This design was run with a modified .lib file in place of the original IHP SG13G2 PDK's. Gate delays, capacitances and power were changed (see the excerpt below), so these are not the results of the original IHP SG13G2. The PDK's .lef, .gds and wire RC files are unchanged.

`config.mk`:
```
export PLATFORM = ihp-sg13g2
export DESIGN_NAME = led_fade_controller_flat
export DESIGN_NICKNAME = d
export VERILOG_FILES = /design/src/rtl/led_fade_controller_if.sv /design/src/rtl/led_fade_controller.sv /design/src/flat_wrapper.sv
export SDC_FILE = /design/constraint.sdc
export NUM_CORES = 1
export LEC_CHECK = 0
export BUFFER_PORTS_ARGS = -buffer_cell sg13g2_buf_2
export CORE_MARGIN = 22
export CORE_UTILIZATION = 40
export DETAILED_ROUTE_END_ITERATION = 10
export LIB_FILES = /design/modified/sg13g2_stdcell_typ_1p20V_25C.lib
export PLACE_DENSITY = 0.64
export SLEW_MARGIN = 0
export SYNTH_ARGS = -nofsm -noshare
export SYNTH_HDL_FRONTEND = slang
export SYNTH_SLANG_ARGS = --single-unit
```
`constraint.sdc`:
```
create_clock -name clk -period 4.45 [get_ports clk]
set_input_delay 0.445 -clock clk [delete_from_list [all_inputs] [get_ports clk]]
set_output_delay 0.445 -clock clk [all_outputs]
set_load 0.01 [all_outputs]
```
`src/rtl/led_fade_controller_if.sv`:
```
// Bus bundle for led_fade_controller: config port, CPU device-bus request and LED device drive.
// The irq wire exists only when LED_FADE_IRQ_EN is defined.
interface led_fade_controller_if;
  logic       cfg_enable;
  logic       cfg_mode;
  logic [4:0] cfg_address;
  logic [7:0] cfg_wdata;
  logic [7:0] cfg_rdata;
  logic       cpu_req;
  logic [3:0] cpu_address;
  logic       cpu_mode;
  logic [7:0] cpu_data;
  logic       cpu_grant;
  logic [3:0] dev_address;
  logic       dev_enable;
  logic       dev_mode;
  logic [7:0] dev_data;
`ifdef LED_FADE_IRQ_EN
  logic       irq;
`endif

  modport master (
    output cfg_enable, cfg_mode, cfg_address, cfg_wdata,
    output cpu_req, cpu_address, cpu_mode, cpu_data,
    input  cfg_rdata, cpu_grant, dev_address, dev_enable, dev_mode, dev_data
`ifdef LED_FADE_IRQ_EN
    , input irq
`endif
  );

  modport slave (
    input  cfg_enable, cfg_mode, cfg_address, cfg_wdata,
    input  cpu_req, cpu_address, cpu_mode, cpu_data,
    output cfg_rdata, cpu_grant, dev_address, dev_enable, dev_mode, dev_data
`ifdef LED_FADE_IRQ_EN
    , output irq
`endif
  );
endinterface

```
`src/rtl/led_fade_controller.sv`:
```
// Fades NUM_CH LED channels toward programmed targets, writing each change to the LED device bus.
// The CPU always wins the device bus. Optional completion interrupt: define LED_FADE_IRQ_EN.
module led_fade_controller #(
  parameter int NUM_CH = 10,
  parameter int DIV_W  = 8
) (
  input logic                  clk,
  input logic                  reset,
  led_fade_controller_if.slave bus
);
  typedef enum logic [1:0] {S_IDLE = 2'd0, S_WAIT = 2'd1, S_SCAN = 2'd2, S_WRITE = 2'd3} state_t;
  localparam logic [3:0] LAST_CH = 4'(NUM_CH - 1);

  state_t           r_state;
  logic [7:0]       r_target  [NUM_CH];
  logic [7:0]       r_current [NUM_CH];
  logic [7:0]       r_step;
  logic [DIV_W-1:0] r_div;
  logic [DIV_W-1:0] r_div_cnt;
  logic             r_run;
  logic             r_sync;
  logic [3:0]       r_ch;
  logic             r_dev_en;
  logic [3:0]       r_dev_addr;
  logic [7:0]       r_dev_data;
  logic [7:0]       r_rdata;
  logic             w_cfg_wr;
  logic             w_cfg_rd;
  logic             w_run_nxt;
  logic             w_all_done;
  logic             w_irq_bit;
  logic             w_busy;
  logic [7:0]       w_cur;
  logic [7:0]       w_tgt;
  logic [7:0]       w_nxt;
  logic [7:0]       w_rdata;
  logic [8:0]       w_up;

  assign w_cfg_wr  = bus.cfg_enable & ~bus.cfg_mode;
  assign w_cfg_rd  = bus.cfg_enable & bus.cfg_mode;
  // Look ahead at run so that clearing it drops a pending write on the very same edge.
  assign w_run_nxt = (w_cfg_wr && (bus.cfg_address == 5'h12)) ? bus.cfg_wdata[0] : r_run;
  assign w_busy    = (r_state != S_IDLE);

  always_ff @(posedge clk) begin
    if (reset) begin
      for (int i = 0; i < NUM_CH; i++) r_target[i] <= 8'h00;
      r_step <= 8'h01;
      r_div  <= '0;
      r_run  <= 1'b0;
    end else if (w_cfg_wr) begin
      if (bus.cfg_address < 5'(NUM_CH)) begin
        r_target[bus.cfg_address[3:0]] <= bus.cfg_wdata;
      end else begin
        case (bus.cfg_address)
          5'h10:   r_step <= bus.cfg_wdata;
          5'h11:   r_div  <= DIV_W'(bus.cfg_wdata);
          5'h12:   r_run  <= bus.cfg_wdata[0];
          default: r_run  <= r_run;
        endcase
      end
    end
  end

  always_comb begin
    w_cur = r_current[r_ch];
    w_tgt = r_target[r_ch];
    w_up  = {1'b0, w_cur} + {1'b0, r_step};
    if (r_step == 8'h00) begin
      w_nxt = w_tgt;
    end else if (w_cur < w_tgt) begin
      w_nxt = (w_up > {1'b0, w_tgt}) ? w_tgt : w_up[7:0];
    end else if ({1'b0, w_cur} < ({1'b0, w_tgt} + {1'b0, r_step})) begin
      w_nxt = w_tgt;
    end else begin
      w_nxt = w_cur - r_step;
    end
  end

  always_comb begin
    w_all_done = 1'b1;
    for (int i = 0; i < NUM_CH; i++) w_all_done = w_all_done & (r_current[i] == r_target[i]);
  end

  always_ff @(posedge clk) begin
    if (reset) begin
      r_state    <= S_IDLE;
      r_ch       <= 4'd0;
      r_sync     <= 1'b0;
      r_div_cnt  <= '0;
      r_dev_en   <= 1'b0;
      r_dev_addr <= 4'd0;
      r_dev_data <= 8'h00;
      for (int i = 0; i < NUM_CH; i++) r_current[i] <= 8'h00;
    end else if (!w_run_nxt) begin
      // A write already visible this cycle with the bus free has reached the device.
      if ((r_state == S_WRITE) && !bus.cpu_req) r_current[r_ch] <= r_dev_data;
      r_state  <= S_IDLE;
      r_ch     <= 4'd0;
      r_sync   <= 1'b0;
      r_dev_en <= 1'b0;
    end else begin
      case (r_state)
        S_IDLE: begin
          if (r_run) begin
            r_state <= S_SCAN;
            r_ch    <= 4'd0;
            r_sync  <= 1'b1;
          end
        end
        S_WAIT: begin
          if (r_div_cnt == r_div) begin
            r_state <= S_SCAN;
            r_ch    <= 4'd0;
          end else begin
            r_div_cnt <= r_div_cnt + DIV_W'(1);
          end
        end
        S_SCAN: begin
          if ((w_nxt != w_cur) || r_sync) begin
            r_state    <= S_WRITE;
            r_dev_en   <= 1'b1;
            r_dev_addr <= r_ch;
            r_dev_data <= w_nxt;
          end else if (r_ch == LAST_CH) begin
            r_state   <= S_WAIT;
            r_ch      <= 4'd0;
            r_sync    <= 1'b0;
            r_div_cnt <= '0;
          end else begin
            r_ch <= r_ch + 4'd1;
          end
        end
        S_WRITE: begin
          if (!bus.cpu_req) begin
            r_current[r_ch] <= r_dev_data;
            r_dev_en        <= 1'b0;
            if (r_ch == LAST_CH) begin
              r_state   <= S_WAIT;
              r_ch      <= 4'd0;
              r_sync    <= 1'b0;
              r_div_cnt <= '0;
            end else begin
              r_state <= S_SCAN;
              r_ch    <= r_ch + 4'd1;
            end
          end
        end
        default: r_state <= S_IDLE;
      endcase
    end
  end

`ifdef LED_FADE_IRQ_EN
  logic r_irq;
  logic r_done_d;
  always_ff @(posedge clk) begin
    if (reset) begin
      r_irq    <= 1'b0;
      r_done_d <= 1'b1;
    end else begin
      r_done_d <= w_all_done;
      if (w_all_done && !r_done_d && r_run) begin
        r_irq <= 1'b1;
      end else if (w_cfg_wr && (bus.cfg_address == 5'h13)) begin
        r_irq <= 1'b0;
      end
    end
  end
  assign w_irq_bit = r_irq;
  assign bus.irq   = r_irq;
`else
  assign w_irq_bit = 1'b0;
`endif

  always_comb begin
    w_rdata = 8'h00;
    if (bus.cfg_address < 5'(NUM_CH)) begin
      w_rdata = r_target[bus.cfg_address[3:0]];
    end else begin
      case (bus.cfg_address)
        5'h10:   w_rdata = r_step;
        5'h11:   w_rdata = 8'(r_div);
        5'h12:   w_rdata = {7'd0, r_run};
        5'h13:   w_rdata = {5'd0, w_irq_bit, w_all_done, w_busy};
        default: w_rdata = 8'h00;
      endcase
    end
  end

  always_ff @(posedge clk) begin
    if (reset) begin
      r_rdata <= 8'h00;
    end else if (w_cfg_rd) begin
      r_rdata <= w_rdata;
    end
  end

  assign bus.cfg_rdata   = r_rdata;
  assign bus.cpu_grant   = bus.cpu_req;
  assign bus.dev_enable  = bus.cpu_req ? 1'b1 : r_dev_en;
  assign bus.dev_address = bus.cpu_req ? bus.cpu_address : r_dev_addr;
  assign bus.dev_mode    = bus.cpu_req ? bus.cpu_mode : 1'b0;
  assign bus.dev_data    = bus.cpu_req ? bus.cpu_data : r_dev_data;
endmodule
```
`src/flat_wrapper.sv`:
```
// flat-port wrapper written by rule: the top's interface ports become plain ports
module led_fade_controller_flat 
#(
  parameter int NUM_CH = 10,
  parameter int DIV_W  = 8
)
  (clk, reset, bus_cfg_enable, bus_cfg_mode, bus_cfg_address, bus_cfg_wdata, bus_cpu_req, bus_cpu_address, bus_cpu_mode, bus_cpu_data, bus_cfg_rdata, bus_cpu_grant, bus_dev_address, bus_dev_enable, bus_dev_mode, bus_dev_data);
  led_fade_controller_if bus_i ();
  input logic clk;
  input logic reset;
  input wire logic [$bits(bus_i.cfg_enable)-1:0] bus_cfg_enable;
  input wire logic [$bits(bus_i.cfg_mode)-1:0] bus_cfg_mode;
  input wire logic [$bits(bus_i.cfg_address)-1:0] bus_cfg_address;
  input wire logic [$bits(bus_i.cfg_wdata)-1:0] bus_cfg_wdata;
  input wire logic [$bits(bus_i.cpu_req)-1:0] bus_cpu_req;
  input wire logic [$bits(bus_i.cpu_address)-1:0] bus_cpu_address;
  input wire logic [$bits(bus_i.cpu_mode)-1:0] bus_cpu_mode;
  input wire logic [$bits(bus_i.cpu_data)-1:0] bus_cpu_data;
  output wire logic [$bits(bus_i.cfg_rdata)-1:0] bus_cfg_rdata;
  output wire logic [$bits(bus_i.cpu_grant)-1:0] bus_cpu_grant;
  output wire logic [$bits(bus_i.dev_address)-1:0] bus_dev_address;
  output wire logic [$bits(bus_i.dev_enable)-1:0] bus_dev_enable;
  output wire logic [$bits(bus_i.dev_mode)-1:0] bus_dev_mode;
  output wire logic [$bits(bus_i.dev_data)-1:0] bus_dev_data;
  assign bus_i.cfg_enable = bus_cfg_enable;
  assign bus_i.cfg_mode = bus_cfg_mode;
  assign bus_i.cfg_address = bus_cfg_address;
  assign bus_i.cfg_wdata = bus_cfg_wdata;
  assign bus_i.cpu_req = bus_cpu_req;
  assign bus_i.cpu_address = bus_cpu_address;
  assign bus_i.cpu_mode = bus_cpu_mode;
  assign bus_i.cpu_data = bus_cpu_data;
  assign bus_cfg_rdata = bus_i.cfg_rdata;
  assign bus_cpu_grant = bus_i.cpu_grant;
  assign bus_dev_address = bus_i.dev_address;
  assign bus_dev_enable = bus_i.dev_enable;
  assign bus_dev_mode = bus_i.dev_mode;
  assign bus_dev_data = bus_i.dev_data;
  led_fade_controller #(.NUM_CH(NUM_CH), .DIV_W(DIV_W)) u_core (.clk(clk), .reset(reset), .bus(bus_i));
endmodule
```
`ihp-sg13g2_excerpts/config.mk`:
```
# From ihp-sg13g2/config.mk (excerpt)
# A value set with ?= is a default, which the design's own settings replace.
export DONT_USE_CELLS += \
sg13g2_lgcp_1 \
sg13g2_sighold \
sg13g2_slgcp_1 \
sg13g2_dfrbp_2
export MIN_ROUTING_LAYER    ?= Metal2
export MAX_ROUTING_LAYER    ?= Metal5
```
`ihp-sg13g2_excerpts/tech.lef`:
```
# From ihp-sg13g2/lef/sg13g2_tech.lef (excerpt)
LAYER Metal1
  TYPE ROUTING ;
  DIRECTION HORIZONTAL ;
  PITCH 0.42 ;
  WIDTH 0.16 ;
END Metal1
LAYER Metal2
  TYPE ROUTING ;
  DIRECTION VERTICAL ;
  PITCH 0.48 ;
  WIDTH 0.20 ;
END Metal2
LAYER Metal3
  TYPE ROUTING ;
  DIRECTION HORIZONTAL ;
  PITCH 0.42 ;
  WIDTH 0.20 ;
END Metal3
LAYER Metal4
  TYPE ROUTING ;
  DIRECTION VERTICAL ;
  PITCH 0.48 ;
  WIDTH 0.20 ;
END Metal4
LAYER Metal5
  TYPE ROUTING ;
  DIRECTION HORIZONTAL ;
  PITCH 0.42 ;
  WIDTH 0.20 ;
END Metal5
# From ihp-sg13g2/lef/sg13g2_stdcell.lef (excerpt)
SITE CoreSite
  CLASS CORE ;
  SIZE 0.48 BY 3.78 ;
END CoreSite
```
`ihp-sg13g2_excerpts/setRC.tcl`:
```
# From ihp-sg13g2/setRC.tcl (excerpt)
# Resistance in kohm and capacitance in pF, per um of wire. Final timing uses extracted values instead.
set_layer_rc -layer Metal2 -resistance 2.53519E-03 -capacitance 1.69121E-04
set_layer_rc -layer Metal3 -resistance 1.54329E-03 -capacitance 1.82832E-04
set_layer_rc -layer Metal4 -resistance 6.31424E-04 -capacitance 1.66454E-04
set_layer_rc -layer Metal5 -resistance 6.84051E-04 -capacitance 8.57431E-05
set_wire_rc -signal -resistance 2.07259E-03 -capacitance 1.73072E-04
set_wire_rc -clock -resistance 2.48603E-03 -capacitance 1.44812E-04
```
`ihp-sg13g2_excerpts/modified/cells.lib`:
```
/* modified .lib: these are not the original PDK's values */
/* Excerpt of the modified library that the flow read. It holds, for a selection of cell families,
   the type with the most total area after synthesis of the first run. It also covers part of the
   worst setup path after layout of the first run. Some of that path's arcs have their delay table,
   with only the index points near the path's slews and loads. Of an arc's conditions, only those
   that set its delay on the path are kept. Further tables are examples, with their first few index
   points only. Other cells, attributes and tables are omitted. */
/* /design/modified/sg13g2_stdcell_typ_1p20V_25C.lib (modified) */
library (sg13g2_stdcell_typ_1p20V_25C) {
  delay_model : table_lookup;
  capacitive_load_unit (1,pf);
  leakage_power_unit : "1pW";
  time_unit : "1ns";
  voltage_unit : "1V";
  nom_voltage : 1.2;
  power_lut_template (POWER_7x7ds1) {
    variable_1 : input_transition_time;
    variable_2 : total_output_net_capacitance;
  }
  lu_table_template (TIMING_DELAY_7x7ds1) {
    variable_1 : input_net_transition;
    variable_2 : total_output_net_capacitance;
  }
  power_lut_template (passive_POWER_7x1ds1) {
    variable_1 : input_transition_time;
  }
  cell (sg13g2_a21oi_1) {
    area : 9.072;
    cell_leakage_power : 157.978;
    pin (Y) {
      direction : "output";
      function : "!((A1*A2)+B1)";
      timing () {
        related_pin : "B1";
        timing_sense : negative_unate;
        timing_type : combinational;
        when : "(A1 * !A2)";
        cell_fall (TIMING_DELAY_7x7ds1) {
          index_1 ("0.0186, 0.0966, 0.174, 0.3294");
          index_2 ("0.001, 0.0234, 0.039");
          values ( \
            "0.0204802, 0.0684049, 0.100354", \
            "0.0405246, 0.110881, 0.145619", \
            "0.051191, 0.142617, 0.183344", \
            "0.0649185, 0.190216, 0.24238" \
          );
        }
      }
    }
    pin (A1) {
      direction : "input";
      capacitance : 0.00241114;
    }
    pin (A2) {
      direction : "input";
      capacitance : 0.00243959;
    }
    pin (B1) {
      direction : "input";
      capacitance : 0.00230263;
    }
  }
  cell (sg13g2_and2_1) {
    area : 9.072;
    cell_leakage_power : 123.849;
    pin (X) {
      direction : "output";
      function : "(A*B)";
    }
    pin (A) {
      direction : "input";
      capacitance : 0.0029748;
    }
    pin (B) {
      direction : "input";
      capacitance : 0.00296726;
    }
  }
  cell (sg13g2_and3_1) {
    area : 12.7008;
    pin (X) {
      direction : "output";
      function : "(A*B*C)";
      timing () {
        related_pin : "B";
        timing_sense : positive_unate;
        timing_type : combinational;
        cell_fall (TIMING_DELAY_7x7ds1) {
          index_1 ("0.0186, 0.0966");
          index_2 ("0.001, 0.0234");
          values ( \
            "0.068284, 0.128232", \
            "0.106598, 0.167636" \
          );
        }
      }
    }
    pin (A) {
      direction : "input";
      capacitance : 0.00296679;
    }
    pin (B) {
      direction : "input";
      capacitance : 0.00294186;
    }
    pin (C) {
      direction : "input";
      capacitance : 0.0029513;
    }
  }
  cell (sg13g2_buf_1) {
    area : 7.2576;
    cell_leakage_power : 134.587;
    pin (X) {
      direction : "output";
      function : "A";
      internal_power () {
        related_pin : "A";
        rise_power (POWER_7x7ds1) {
          index_1 ("0.0186, 0.0966");
          index_2 ("0.001, 0.0234");
          values ( \
            "0.00508583, 0.00545073", \
            "0.00484431, 0.00514341" \
          );
        }
      }
    }
    pin (A) {
      direction : "input";
      capacitance : 0.00183335;
    }
  }
  cell (sg13g2_buf_4) {
    area : 14.5152;
    pin (X) {
      direction : "output";
      function : "A";
      timing () {
        related_pin : "A";
        timing_sense : positive_unate;
        timing_type : combinational;
        cell_rise (TIMING_DELAY_7x7ds1) {
          index_1 ("0.0966, 0.174, 0.3294");
          index_2 ("0.001, 0.0936, 0.156");
          values ( \
            "0.120441, 0.202609, 0.249467", \
            "0.152014, 0.236827, 0.283505", \
            "0.199037, 0.289592, 0.335089" \
          );
        }
      }
    }
    pin (A) {
      direction : "input";
      capacitance : 0.00299874;
    }
  }
  cell (sg13g2_dfrbpq_1) {
    area : 48.9888;
    cell_leakage_power : 648.355;
    pin (Q) {
      direction : "output";
      function : "IQ";
      timing () {
        related_pin : "CLK";
        timing_sense : non_unate;
        timing_type : rising_edge;
        cell_rise (TIMING_DELAY_7x7ds1) {
          index_1 ("0.0186, 0.0966");
          index_2 ("0.001, 0.0234, 0.039");
          values ( \
            "0.19539, 0.276945, 0.33109", \
            "0.242354, 0.324627, 0.378918" \
          );
        }
      }
    }
    pin (CLK) {
      direction : "input";
      capacitance : 0.00285277;
      internal_power () {
        rise_power (passive_POWER_7x1ds1) {
          index_1 ("0.0186, 0.0966");
          values ( \
            "0.00994212, 0.00959445" \
          );
        }
      }
    }
    pin (D) {
      direction : "input";
      capacitance : 0.00146221;
    }
    pin (RESET_B) {
      direction : "input";
      capacitance : 0.00523926;
    }
    ff (IQ,IQN) {
      clear : "RESET_B'";
      clocked_on : "CLK";
      next_state : "D";
    }
  }
  cell (sg13g2_inv_1) {
    area : 5.4432;
    cell_leakage_power : 74.9738;
    pin (Y) {
      direction : "output";
      function : "!(A)";
      timing () {
        related_pin : "A";
        timing_sense : negative_unate;
        timing_type : combinational;
        cell_rise (TIMING_DELAY_7x7ds1) {
          index_1 ("0.0186, 0.0966");
          index_2 ("0.001, 0.0234, 0.039");
          values ( \
            "0.0220042, 0.0908397, 0.137107", \
            "0.0426217, 0.136296, 0.184406" \
          );
        }
      }
    }
    pin (A) {
      direction : "input";
      capacitance : 0.00301082;
    }
  }
  cell (sg13g2_mux2_1) {
    area : 18.144;
    cell_leakage_power : 290.68;
    pin (X) {
      direction : "output";
      function : "(!S*A0)+(S*A1)";
      timing () {
        related_pin : "S";
        timing_sense : negative_unate;
        timing_type : combinational;
        when : "(A0 * !A1)";
        cell_fall (TIMING_DELAY_7x7ds1) {
          index_1 ("0.174, 0.3294, 0.6408");
          index_2 ("0.001, 0.0234");
          values ( \
            "0.195199, 0.261745", \
            "0.22602, 0.292661", \
            "0.271101, 0.337766" \
          );
        }
      }
      internal_power () {
        related_pin : "S";
        rise_power (POWER_7x7ds1) {
          index_1 ("0.0186, 0.0966");
          index_2 ("0.001, 0.0234, 0.039");
          values ( \
            "0.00608144, 0.00633644, 0.00635486", \
            "0.00602024, 0.00626231, 0.00630144" \
          );
        }
      }
    }
    pin (A0) {
      direction : "input";
      capacitance : 0.00305861;
    }
    pin (A1) {
      direction : "input";
      capacitance : 0.00317307;
    }
    pin (S) {
      direction : "input";
      capacitance : 0.00555534;
    }
  }
  cell (sg13g2_nand2_1) {
    area : 7.2576;
    cell_leakage_power : 92.62;
    pin (Y) {
      direction : "output";
      function : "!(A*B)";
    }
    pin (A) {
      direction : "input";
      capacitance : 0.0024819;
    }
    pin (B) {
      direction : "input";
      capacitance : 0.00256118;
    }
  }
  cell (sg13g2_nand4_1) {
    area : 10.8864;
    pin (Y) {
      direction : "output";
      function : "!(A*B*C*D)";
      timing () {
        related_pin : "B";
        timing_sense : negative_unate;
        timing_type : combinational;
        cell_fall (TIMING_DELAY_7x7ds1) {
          index_1 ("0.174, 0.3294, 0.6408");
          index_2 ("0.001, 0.0234, 0.039");
          values ( \
            "0.143265, 0.386378, 0.539937", \
            "0.176288, 0.454867, 0.614835", \
            "0.222767, 0.568529, 0.747331" \
          );
        }
      }
    }
    pin (A) {
      direction : "input";
      capacitance : 0.00246909;
    }
    pin (B) {
      direction : "input";
      capacitance : 0.00258889;
    }
    pin (C) {
      direction : "input";
      capacitance : 0.002605;
    }
    pin (D) {
      direction : "input";
      capacitance : 0.00257943;
    }
  }
  cell (sg13g2_nor2_1) {
    area : 7.2576;
    cell_leakage_power : 113.605;
    pin (Y) {
      direction : "output";
      function : "!(A+B)";
    }
    pin (A) {
      direction : "input";
      capacitance : 0.00249336;
    }
    pin (B) {
      direction : "input";
      capacitance : 0.00239363;
    }
  }
  cell (sg13g2_nor3_2) {
    area : 16.3296;
    pin (Y) {
      direction : "output";
      function : "!(A+B+C)";
      timing () {
        related_pin : "C";
        timing_sense : negative_unate;
        timing_type : combinational;
        cell_rise (TIMING_DELAY_7x7ds1) {
          index_1 ("0.0186, 0.0966");
          index_2 ("0.001, 0.0468");
          values ( \
            "0.0365753, 0.200286", \
            "0.0549266, 0.223443" \
          );
        }
      }
    }
    pin (A) {
      direction : "input";
      capacitance : 0.00472295;
    }
    pin (B) {
      direction : "input";
      capacitance : 0.00471648;
    }
    pin (C) {
      direction : "input";
      capacitance : 0.00456892;
    }
  }
  cell (sg13g2_o21ai_1) {
    area : 9.072;
    cell_leakage_power : 96.2464;
    pin (Y) {
      direction : "output";
      function : "!((A1+A2)*B1)";
      timing () {
        related_pin : "A1";
        timing_sense : negative_unate;
        timing_type : combinational;
        cell_rise (TIMING_DELAY_7x7ds1) {
          index_1 ("0.0186, 0.0966, 0.174");
          index_2 ("0.001, 0.0234");
          values ( \
            "0.0581521, 0.194555", \
            "0.082953, 0.222748", \
            "0.0990791, 0.246876" \
          );
        }
      }
    }
    pin (A1) {
      direction : "input";
      capacitance : 0.00293325;
    }
    pin (A2) {
      direction : "input";
      capacitance : 0.00290632;
    }
    pin (B1) {
      direction : "input";
      capacitance : 0.00279238;
    }
  }
  cell (sg13g2_or3_1) {
    area : 12.7008;
    pin (X) {
      direction : "output";
      function : "(A+B+C)";
      timing () {
        related_pin : "C";
        timing_sense : positive_unate;
        timing_type : combinational;
        cell_fall (TIMING_DELAY_7x7ds1) {
          index_1 ("0.0186, 0.0966, 0.174");
          index_2 ("0.001, 0.0234");
          values ( \
            "0.0811008, 0.134899", \
            "0.10174, 0.156007", \
            "0.118343, 0.173551" \
          );
        }
      }
    }
    pin (A) {
      direction : "input";
      capacitance : 0.00215321;
    }
    pin (B) {
      direction : "input";
      capacitance : 0.00209793;
    }
    pin (C) {
      direction : "input";
      capacitance : 0.00199456;
    }
  }
  cell (sg13g2_or4_1) {
    area : 14.5152;
    cell_leakage_power : 194.851;
    pin (X) {
      direction : "output";
      function : "(A+B+C+D)";
    }
    pin (A) {
      direction : "input";
      capacitance : 0.00214792;
    }
    pin (B) {
      direction : "input";
      capacitance : 0.00207263;
    }
    pin (C) {
      direction : "input";
      capacitance : 0.00204544;
    }
    pin (D) {
      direction : "input";
      capacitance : 0.0019773;
    }
  }
  cell (sg13g2_tiehi) {
    area : 7.2576;
    cell_leakage_power : 67.9373;
    pin (L_HI) {
      direction : "output";
      function : "1";
    }
  }
  cell (sg13g2_xnor2_1) {
    area : 14.5152;
    cell_leakage_power : 297.994;
    pin (Y) {
      direction : "output";
      function : "!(A^B)";
    }
    pin (A) {
      direction : "input";
      capacitance : 0.0053407;
    }
    pin (B) {
      direction : "input";
      capacitance : 0.00483389;
    }
  }
  cell (sg13g2_xor2_1) {
    area : 14.5152;
    pin (X) {
      direction : "output";
      function : "(A^B)";
      timing () {
        related_pin : "B";
        timing_sense : positive_unate;
        timing_type : combinational;
        when : "!A";
        cell_rise (TIMING_DELAY_7x7ds1) {
          index_1 ("0.174, 0.3294");
          index_2 ("0.001, 0.0234");
          values ( \
            "0.091777, 0.185907", \
            "0.114411, 0.208772" \
          );
        }
      }
    }
    pin (A) {
      direction : "input";
      capacitance : 0.00545801;
    }
    pin (B) {
      direction : "input";
      capacitance : 0.00487883;
    }
  }
}
```
(results with the modified .lib)
-- Word level (Yosys, flattened, before mapping)
Memory sizes are Yosys's and may differ from the RTL's. A register that Yosys moved wholly into a read port is not among the register bits.
Cells that the tools add are included.
- muxes and demuxes: 63
- equal/unequal tests: 27
- div/mod/pow operators: 0
- bitwise logic cells: 15
- order comparisons: 4
- shift operators: 0
- $mul: 0
- add/sub/neg operators: 5
- reductions and logical operators: 22
- operator list (kind ; number):
    $mux W8 ; 13
    $eq A8 B8 Y1 ; 11
    $mux W4 ; 12
    $pmux W8 S4 ; 1
    $mux W1 ; 26
    $pmux W8 S3 ; 1
    $eq A5 B5 Y1 const B ; 4
    $add A8 B8 Y9 ; 2
    $pmux W4 S4 ; 1
    $reduce_or A8 Y1 ; 2
    $reduce_and A3 Y1 ; 5
    $mux W2 ; 6
    $reduce_and A4 Y1 ; 3
    $and A1 B1 Y1 ; 11
    $gt A9 B8 Y1 ; 1
    $lt A8 B9 Y1 ; 1
    $add A8 B1 Y8 const B ; 1
    $logic_not A8 Y1 ; 1
    $lt A8 B8 Y1 ; 1
    $ne A8 B8 Y1 ; 1
    $pmux W2 S4 ; 1
    $sub A8 B8 Y8 ; 1
    $ne A2 B1 Y1 const B ; 3
    $ne A2 B2 Y1 const B ; 3
    18 further kinds ; 24
- input port bits: 31
- bits in latches: 0
- bits in writable memories: 160
- memory bits (read-only): 0
- memories: 2
- register bits after elaboration: 53
- output and inout bits: 23
- logic and storage cells: 149
- memory list (name ; depth ; width ; read ports ; clocked after memory_dff ; write ports ; RTL line ; RTL):
    u_core.r_current ; 10 ; 8 ; 11 ; 1 ; 10 ; led_fade_controller.sv:16 ; logic [7:0] r_current [NUM_CH];
    u_core.r_target ; 10 ; 8 ; 12 ; 1 ; 10 ; led_fade_controller.sv:15 ; logic [7:0] r_target [NUM_CH];

-- Logic depth before layout (Yosys ltp)
Gate-level depths: netlist of the first run.
An unclocked memory read counts as a cell.
- depth in word-level cells: 13
- depth in mapped cells: 28
- mapped depth without buffers: 17

-- Worst setup path after synthesis of the first run
Ideal clock, no wire load.
- path type: flip-flop to flip-flop
- start point: reg with a tool-made name
- end point: reg with a tool-made name
- stages on the path, launching flop included: 28
- required time: 4294 ps
- path buffers: 10
- library setup time: 156 ps
- slack: 1259 ps
- data arrival time: 3035 ps
- clock period less this slack: 3191 ps
- path through: dfrbpq_1 -> buf_16 -> buf_16 -> buf_16 -> mux4_1 -> mux4_1 -> buf_4 -> nand2b_2 -> nand2b_1 -> buf_4 -> nand2_1 -> a221oi_1 -> nand2b_1 -> buf_2 -> xor2_1 -> a221oi_1 -> o21ai_1 -> buf_4 -> and2_1 -> buf_4 -> and2_1 -> a221oi_1 -> and4_1 -> nand4_1 -> buf_4 -> buf_8 -> a221oi_1 -> o21ai_1

-- The excerpt's cells in the synthesized netlist of the first run
- instances and area (cell ; number ; total area (um^2)):
    dfrbpq_1 ; 265 ; 12982.0
    mux2_1 ; 138 ; 2503.9
    buf_1 ; 278 ; 2017.6
    o21ai_1 ; 222 ; 2014.0
    nand2_1 ; 220 ; 1596.7
    a21oi_1 ; 102 ; 925.3
    xnor2_1 ; 57 ; 827.4
    nor2_1 ; 92 ; 667.7
    xor2_1 ; 46 ; 667.7
    and2_1 ; 44 ; 399.2
    buf_4 ; 25 ; 362.9
    inv_1 ; 55 ; 299.4
    nand4_1 ; 27 ; 293.9
    and3_1 ; 17 ; 215.9
    or4_1 ; 12 ; 174.2
    or3_1 ; 11 ; 139.7
    nor3_2 ; 1 ; 16.3
    tiehi ; 1 ; 7.3
    types not in the excerpt (23) ; 476 ; 6770.5
    all cells ; 2089 ; 32881.5

-- Cell delays on the worst setup path of the routed design of the first run
Extracted parasitics: loads include the wires, and delays are computed at the effective capacitance, not at the whole load.
- path type: flip-flop to flip-flop
- clock arrival at the launching flip-flop: 0.2735 ns
- arc by arc (cell ; pins ; edges ; wire delay to the input (ns) ; slew at the input (ns) ; output load (pF) ; arc delay (ns) ; arrival at the output (ns)):
    dfrbpq_1 ; CLK to Q ; rise to rise ; 0.0000 ; 0.0260 ; 0.0384 ; 0.3329 ; 0.6064
    buf_4 ; A to X ; rise to rise ; 0.0010 ; 0.2012 ; 0.0596 ; 0.2140 ; 0.8215
    buf_1 ; A to X ; rise to rise ; 0.0014 ; 0.0844 ; 0.0700 ; 0.2926 ; 1.1154
    mux4_1 ; S0 to X ; rise to fall ; 0.0007 ; 0.3084 ; 0.0047 ; 0.3081 ; 1.4242
    nand3_1 ; C to Y ; fall to rise ; 0.0000 ; 0.0483 ; 0.0038 ; 0.0639 ; 1.4882
    and4_1 ; A to X ; rise to rise ; 0.0000 ; 0.0626 ; 0.0497 ; 0.3000 ; 1.7882
    xor2_1 ; B to X ; rise to rise ; 0.0015 ; 0.2226 ; 0.0188 ; 0.1736 ; 1.9633
    nand3b_1 ; A_N to Y ; rise to rise ; 0.0001 ; 0.1432 ; 0.0060 ; 0.1435 ; 2.1069
    a21oi_1 ; B1 to Y ; rise to fall ; 0.0001 ; 0.1274 ; 0.0030 ; 0.0518 ; 2.1588
    a221oi_1 ; C1 to Y ; fall to rise ; 0.0000 ; 0.0486 ; 0.0171 ; 0.1771 ; 2.3359
    nand4_1 ; B to Y ; rise to fall ; 0.0002 ; 0.2479 ; 0.0038 ; 0.1912 ; 2.5273
    nand4_1 ; C to Y ; fall to rise ; 0.0000 ; 0.1312 ; 0.0096 ; 0.1308 ; 2.6581
    a221oi_1 ; A1 to Y ; rise to fall ; 0.0001 ; 0.0982 ; 0.0141 ; 0.1381 ; 2.7963
    buf_1 ; A to X ; fall to fall ; 0.0002 ; 0.1195 ; 0.0106 ; 0.1238 ; 2.9203
    nor3_2 ; C to Y ; fall to rise ; 0.0000 ; 0.0467 ; 0.0352 ; 0.1666 ; 3.0870
    mux2_1 ; S to X ; rise to fall ; 0.0006 ; 0.1978 ; 0.0149 ; 0.2411 ; 3.3286
    or3_1 ; C to X ; fall to fall ; 0.0002 ; 0.0699 ; 0.0044 ; 0.1029 ; 3.4317
    a21oi_1 ; A2 to Y ; fall to rise ; 0.0000 ; 0.0280 ; 0.0071 ; 0.0867 ; 3.5184
    nand4_1 ; D to Y ; rise to fall ; 0.0000 ; 0.0792 ; 0.0027 ; 0.1444 ; 3.6628
    buf_2 ; A to X ; fall to fall ; 0.0000 ; 0.0948 ; 0.0190 ; 0.1295 ; 3.7923
    buf_1 ; A to X ; fall to fall ; 0.0003 ; 0.0456 ; 0.0249 ; 0.1315 ; 3.9241
    buf_1 ; A to X ; fall to fall ; 0.0001 ; 0.0890 ; 0.0299 ; 0.1639 ; 4.0881
    a21o_1 ; A1 to X ; fall to fall ; 0.0005 ; 0.1056 ; 0.0039 ; 0.1220 ; 4.2105
    and3_1 ; B to X ; fall to fall ; 0.0000 ; 0.0276 ; 0.0047 ; 0.0826 ; 4.2932
- data arrival time: 4.2933 ns
- required time: 4.5844 ns
- slack: 0.2912 ns

(results with the modified .lib)
==> impl_metrics.env, run 1 <==
export IMPL_status="finished, final reports clean"
export IMPL_vdd_drop_max_mv=3.05
export IMPL_max_slew_margin_rel_pct=70.0
export IMPL_finalCritPeriodShare_pct=93.5
export IMPL_drv_slew=0
export IMPL_critPathLaunchType="flop"
export IMPL_wl_metal2_mm=39.3
export IMPL_dieArea_sq_um=109000
export IMPL_setup_violations_final=0
export IMPL_firstDrtPassIters=4
export IMPL_hold_violations=0
export IMPL_die_x_microns=331
export IMPL_insertion_delay_ns=0.28
export IMPL_portBuffers=53
export IMPL_via_per_inst=6.79
export IMPL_multi_input_area_sq_um=16400
export IMPL_antenna_found_initial=0
export IMPL_drive_above_1_share_pct=6.03
export IMPL_place_ws_ns=0.171
export IMPL_fin_skew_ns=0.00825
export IMPL_place_congestion=0.563
export IMPL_rsz0062_at_grt="false"
export IMPL_ys_types=41
export IMPL_tapCellCount=0
export IMPL_cp_max_fo=8
export IMPL_slowest_stage="dfrbpq_1"
export IMPL_p_leak_nw=3550
export IMPL_period_minus_slack_ns=4.16
export IMPL_cts_buffers=43
export IMPL_grt_first_pass_wirelength_mm=117
export IMPL_ctsHoldBuffers=0
export IMPL_cts_tree="done"
export IMPL_path_clk_slew_ns=0.03
export IMPL_vias=15400
export IMPL_cp_slowest_stage_delay_ns=0.33
export IMPL_tns_ns=0
export IMPL_htree_levels=3
export IMPL_cap_violations=0
export IMPL_yosysWarnings=3
export IMPL_syn_inst=2089
export IMPL_wl_metal4_mm=5.66
export IMPL_end_kind="flop"
export IMPL_fin_ws_ns=0.291
export IMPL_fp_dieH_microns=331
export IMPL_n_fill_cell=4917
export IMPL_place_hpwl_mm=63.9
export IMPL_netlist_area_sq_um=32900
export IMPL_regArea_sq_um=13000
export IMPL_gr_total_overflow=0
export IMPL_crit_arrival_ns=4.29
export IMPL_synth_seq_area_share_pct=39.5
export IMPL_synth_seq_cells=265
export IMPL_grt_max_degree=9
export IMPL_num_nets_final=2296
export IMPL_wl_metal3_mm=34.7
export IMPL_synth_avg_cell_area_sq_um=15.7
export IMPL_path_buf_inv=6
export IMPL_crit_type="reg -> reg"
export IMPL_worst_pin_slew_ns=0.753
export IMPL_area_growth_pct=8.27
export IMPL_core_area_sq_um=81200
export IMPL_wl_per_cell_microns=35.1
export IMPL_fmax_mhz=240
export IMPL_clockBufferDepth=3
export IMPL_grtUsageTotal_pct=9.45
export IMPL_cts_sinks=265
export IMPL_root_buffer="buf_16"
export IMPL_crit_family="simple AND/OR/NAND/NOR gates"
export IMPL_crit_top_cell="buf_1"
export IMPL_grt_pass1_vias=15300
export IMPL_start_util_pct=40.5
export IMPL_drtIter0Drc=1078
export IMPL_num_io_pins=54
export IMPL_drv_fanout=0
export IMPL_diodes=0
export IMPL_worstPathRequired_ns=4.58
export IMPL_crit_chain="buf_4, buf_1, mux4_1, nand3_1, and4_1, xor2_1, nand3b_1, a21oi_1, a221oi_1, nand4_1, nand4_1, a221oi_1, buf_1, nor3_2, mux2_1, or3_1, a21oi_1, nand4_1, buf_2, buf_1, buf_1, a21o_1, and3_1"
export IMPL_hold_class="reg -> reg"
export IMPL_ant_nets=0
export IMPL_rows=75
export IMPL_drc=0
export IMPL_finalWirelength_mm=79.8
export IMPL_p_per_area_nw_per_um2=148
-- kinds of logic (layout without fill, tap and decap cells) --
group / count (synthesis) / count (layout) / synth area share (%)
simple gates: 705 / 705 / 19.0
buf+inv: 409 / 327 / 10.7
flops: 265 / 265 / 39.5
mux: 190 / 190 / 13.6
xor+xnor: 103 / 103 / 4.55
other cells: 1 / 265 / 0.0221
compound gates: 416 / 416 / 12.6
-- report_power, final --
group | internal, mW | total (mW) | switching [mW]
Combinational | 0.0426 | 0.140 | 0.0973
Sequential | 2.91 | 2.91 | 0.00424
Clock | 1.45 | 2.20 | 0.744
Total | 4.40 | 5.25 | 0.845
-- registers in the layout, summed over array words and instances, names as in the netlist, 2 cells and up, named ones only --
name and cells:
u_core.r_target 80, u_core.r_step 8, u_core.r_div_cnt 8, u_core.r_current 128
u_core.r_state 2, u_core.r_dev_addr 4, u_core.r_div 8, u_core.bus.cfg_rdata 8
u_core.r_dev_data 8, u_core.r_ch 4
-- cells in the final DEF, fill, tap and decap left out, drive strengths merged, types with 13 or more instances in the layout --
master,count
inv,59
dfrbpq,265
a21oi,105
nand4,27
o21ai,222
tiehi,265
mux4,52
a21o,21
and3,19
xnor2,57
nor4,28
nor2b,29
nor3,39
a221oi,45
nand2,222
xor2,46
buf,268
or2,13
and2,44
nand3,132
nand2b,24
a22oi,23
mux2,138
nor2,93
-- worst register-to-register path, delay by kind of cell (launching register included) --
kind                   cells  stage delay [ns]
XOR/XNOR                   1             0.18
AO/OA/AOI/OAI              5             0.58
multiplexers               2             0.55
AND/OR/NAND/NOR            9             1.31
buffers and inverters      6             1.05
flip-flops                 1             0.33
-- synthesized netlist by cell type, drive strengths merged --
| cell type | n | area share (%) |
|---|---|---|
| or3 | 11 | 0.42 |
| a22oi | 23 | 0.76 |
| inv | 58 | 0.98 |
| nor2b | 29 | 0.81 |
| nor2 | 93 | 2.1 |
| xnor2 | 57 | 2.5 |
| nand4 | 27 | 0.89 |
| buf | 351 | 9.7 |
| mux4 | 52 | 6.0 |
| nor3 | 39 | 1.1 |
| dfrbpq | 265 | 39 |
| and2 | 44 | 1.2 |
| a21oi | 105 | 2.9 |
| nand3 | 132 | 3.6 |
| nand2 | 222 | 4.9 |
| or2 | 13 | 0.36 |
| nor4 | 28 | 1.1 |
| or4 | 12 | 0.53 |
| tiehi | 1 | 0.022 |
| mux2 | 138 | 7.6 |
| xor2 | 46 | 2.0 |
| a221oi | 45 | 2.0 |
| and3 | 19 | 0.73 |
| o21ai | 222 | 6.1 |
| nand2b | 24 | 0.70 |
| and4 | 7 | 0.31 |
| a21o | 21 | 0.81 |
| nand3b | 5 | 0.19 |
-- path summary, 6_finish.rpt --
check / from / to / slack, ns / cells after the start
max: flop / u_core.r_dev_data[1] / 0.29 / 23
min: u_core.r_dev_data[3] / u_core.r_dev_data[3] / 0.33 / 2
max reg2reg: flop / u_core.r_dev_data[1] / 0.29 / 23
min reg2reg: u_core.r_dev_data[3] / u_core.r_dev_data[3] / 0.33 / 2
-- final cells by class --
type | instances | share of cell area, %
tie cells | 265 | 5.40
repair buffers | 218 | 4.79
multi-input cells | 1414 | 46.1
clock inverters | 1 | 0.0153
clock buffers | 50 | 6.37
inverters | 58 | 0.902
flip-flops and latches | 265 | 36.5
-- per-stage QoR --
step                      cell area [sq um]  total power, mW  std cells  util, %  hold slack (ns)
after global routing                  35600             5.36       2271     43.8            0.343
final                                 35600             5.25       2271     43.8            0.330
after CTS                             35600             5.25       2268     43.8            0.328
after global placement                33300             3.07       2217     41.0            0.318
after floorplan                       34800             3.03       2353        -            0.296
after detailed placement              33300             3.07       2217     41.0            0.318
-- metal layers --
metal,vias to the layer above,part of all wire [%],GRT usage (%)
Metal3,609,44,14.8
Metal2,7276,49,22.9
Metal4,14,7.1,1.03
Metal1,7521,-,-
Metal5,-,0.11,0.0220
-- timing repair --
item / in CTS / in global routing
setup buffers: 0 / 3
setup endpoints to repair: 0 / 32
resized for setup: 0 / 8
(Power assumes the default switching activity.)
==> run 2: changes to the inputs <==
- CORE_MARGIN: 22 -> 20
- SETUP_SLACK_MARGIN: unset -> 0.3
(results with the modified .lib)
==> impl_metrics.env, run 2 (synthesis results as in run 1) <==
export IMPL_worst_pin_slew_ns=0.819
export IMPL_crit_arrival_ns=4.15
export IMPL_insertion_delay_ns=0.28
export IMPL_setup_violations_final=0
export IMPL_critPathLaunchType="flop"
export IMPL_rsz0062_at_grt="false"
export IMPL_n_fill_cell=4856
export IMPL_path_depth=24
export IMPL_cap_violations=0
export IMPL_place_hpwl_mm=64.8
export IMPL_clockBufferDepth=3
export IMPL_drc=0
export IMPL_cp_endpoint="u_core.r_ch[2]"
export IMPL_cts_buffers=43
export IMPL_htree_levels=3
export IMPL_regArea_sq_um=13000
export IMPL_portBuffers=53
export IMPL_placedCellCount=2224
export IMPL_num_nets_final=2319
export IMPL_fin_skew_ns=0.0115
export IMPL_path_buf_inv=7
export IMPL_place_ws_ns=0.268
export IMPL_final_cell_mix="265 x tiehi, 262 x dfrbpq_1, 222 x o21ai_1"
export IMPL_tapCellCount=0
export IMPL_die_x_microns=327
export IMPL_p_leak_nw=3530
export IMPL_antenna_found_initial=0
export IMPL_gr_total_overflow=0
export IMPL_drtIter0Drc=1283
export IMPL_max_slew_margin_rel_pct=67.4
export IMPL_root_buffer="buf_16"
export IMPL_slowest_stage="dfrbpq_1"
export IMPL_ant_nets=0
export IMPL_wl_metal3_mm=35.5
export IMPL_worstPathRequired_ns=4.58
export IMPL_multi_input_area_sq_um=16400
export IMPL_timing_rr_end="u_core.r_ch[2]"
export IMPL_cp_max_fo=8
export IMPL_fp_dieH_microns=327
export IMPL_ctsHoldBuffers=0
export IMPL_wl_metal2_mm=39.7
export IMPL_period_minus_slack_ns=4.01
export IMPL_vdd_drop_max_mv=10.3
export IMPL_via_per_inst=6.82
export IMPL_drv_slew=0
export IMPL_start_util_pct=40.5
export IMPL_grt_first_pass_wirelength_mm=118
export IMPL_place_congestion=0.555
export IMPL_hold_violations=0
export IMPL_ff2ff_setup_slack_ns=0.44
export IMPL_finalCritPeriodShare_pct=90.2
export IMPL_drv_fanout=0
export IMPL_layout_commonest_cell="tiehi"
export IMPL_core_area_sq_um=81100
export IMPL_end_kind="flop"
export IMPL_grt_max_degree=9
export IMPL_final_cells=2294
export IMPL_cp_slowest_stage_delay_ns=0.26
export IMPL_crit_family="simple AND/OR/NAND/NOR gates"
export IMPL_path_clk_slew_ns=0.03
export IMPL_cts_sinks=265
export IMPL_drive_above_1_share_pct=6.63
export IMPL_cts_tree="done"
export IMPL_rows=75
export IMPL_vias=15600
export IMPL_dieArea_sq_um=107000
export IMPL_grt_pass1_vias=15200
export IMPL_crit_top_cell="nand4_1"
export IMPL_finalWirelength_mm=80.9
export IMPL_fin_ws_ns=0.435
export IMPL_hold_class="reg -> reg"
export IMPL_firstDrtPassIters=5
export IMPL_diodes=0
export IMPL_crit_type="reg -> reg"
export IMPL_tns_ns=0
export IMPL_status="finished, final reports clean"
export IMPL_timing_hold_ws_ns=0.328
export IMPL_crit_chain="buf_2, buf_4, buf_4, mux2_1, a221oi_1, a21oi_2, nand2_2, nand3_1, a21o_1, a221oi_1, nand4_1, nand4_1, a221oi_1, buf_1, nor4_2, a22oi_1, and3_1, nor4_2, nand4_1, buf_2, buf_1, nand4_1, nand4_1, buf_2"
export IMPL_rr_worst_depth=24
export IMPL_area_growth_pct=8.97
export IMPL_top_register="u_core.r_current"
export IMPL_fmax_mhz=249
export IMPL_wl_per_cell_microns=35.2
export IMPL_wl_metal4_mm=5.62
export IMPL_top_regs="u_core.r_current (128), u_core.r_target (80)"
export IMPL_p_per_area_nw_per_um2=147
export IMPL_grtUsageTotal_pct=9.70
export IMPL_largest_reg_flops=128
export IMPL_num_io_pins=54
## run 2: cell types whose count changed in the layout (fill, tap and decap cells not counted)
cell	previous run	this run
buf_4	1	5
nand2b_1	22	20
nor4_2	6	7
nor4_1	22	21
dfrbpq_2	0	3
and4_2	0	1
nand2b_2	2	4
dfrbpq_1	265	262
and4_1	7	6
buf_2	63	67
buf_1	154	169
## run 2: per-layer routing
metal   vias to the layer above  GRT usage, %  share of wire (%)
Metal5                        -             0               0.13
Metal2                     7422          23.4                 49
Metal3                      665          15.3                 44
Metal4                       12          1.02                7.0
Metal1                     7550             -                  -
## run 2: timing repair
item | CTS | global route
setup buffers | 1 | 18
resized for setup | 4 | 19
cloned | 0 | 0
pin swaps | 1 | 14
endpoints found under the setup margin | 20 | 32
## run 2: metrics by stage
step / power (mW) / cell area [sq um] / utilization [%]
after global placement: 3.07 / 33300 / 41.1
after floorplan: 3.03 / 34800 / -
after detailed placement: 3.07 / 33300 / 41.1
final: 5.26 / 35800 / 44.2
after global routing: 5.37 / 35800 / 44.2
after CTS: 5.26 / 35600 / 43.9
## run 2: how the worst min path moves through the flow
stage,startpoint,cells after the start,slack (ns),endpoint
6_report,u_core.bus.cfg_rdata[1],2,0.33,u_core.bus.cfg_rdata[1]
5_1_grt,bus_cfg_enable,3,0.34,u_core.bus.cfg_rdata[1]
3_5_place_dp,u_core.bus.cfg_rdata[1],2,0.32,u_core.bus.cfg_rdata[1]
4_1_cts,bus_cfg_enable,3,0.33,u_core.bus.cfg_rdata[1]
3_3_place_gp,u_core.bus.cfg_rdata[1],2,0.32,u_core.bus.cfg_rdata[1]
2_1_floorplan,u_core.r_sync,2,0.30,u_core.r_sync
## run 2: area by class of cell
class                      instances  area share, %
multi-input combinational       1414           45.8
sequential                       265           36.2
clock buffer                      50           6.33
tie                              265           5.37
timing repair buffer             241           5.32
inverter                          58          0.896
clock inverter                     1         0.0152
## run 2: power by group
part           internal, mW  switching (mW)  total, mW
Clock                  1.45           0.751       2.21
Sequential             2.91         0.00385       2.91
Combinational        0.0431          0.0987      0.142
## run 2: worst register-to-register path, stage by stage, from the launching register on
cell and delay [ns]:
dfrbpq_1 0.26, buf_2 0.14, buf_4 0.18, buf_4 0.18, mux2_1 0.19, a221oi_1 0.19
a21oi_2 0.12, nand2_2 0.12, nand3_1 0.16, a21o_1 0.15, a221oi_1 0.26, nand4_1 0.24
nand4_1 0.14, a221oi_1 0.15, buf_1 0.13, nor4_2 0.13, a22oi_1 0.14, and3_1 0.13
nor4_2 0.11, nand4_1 0.17, buf_2 0.16, buf_1 0.10, nand4_1 0.06, nand4_1 0.12
buf_2 0.12
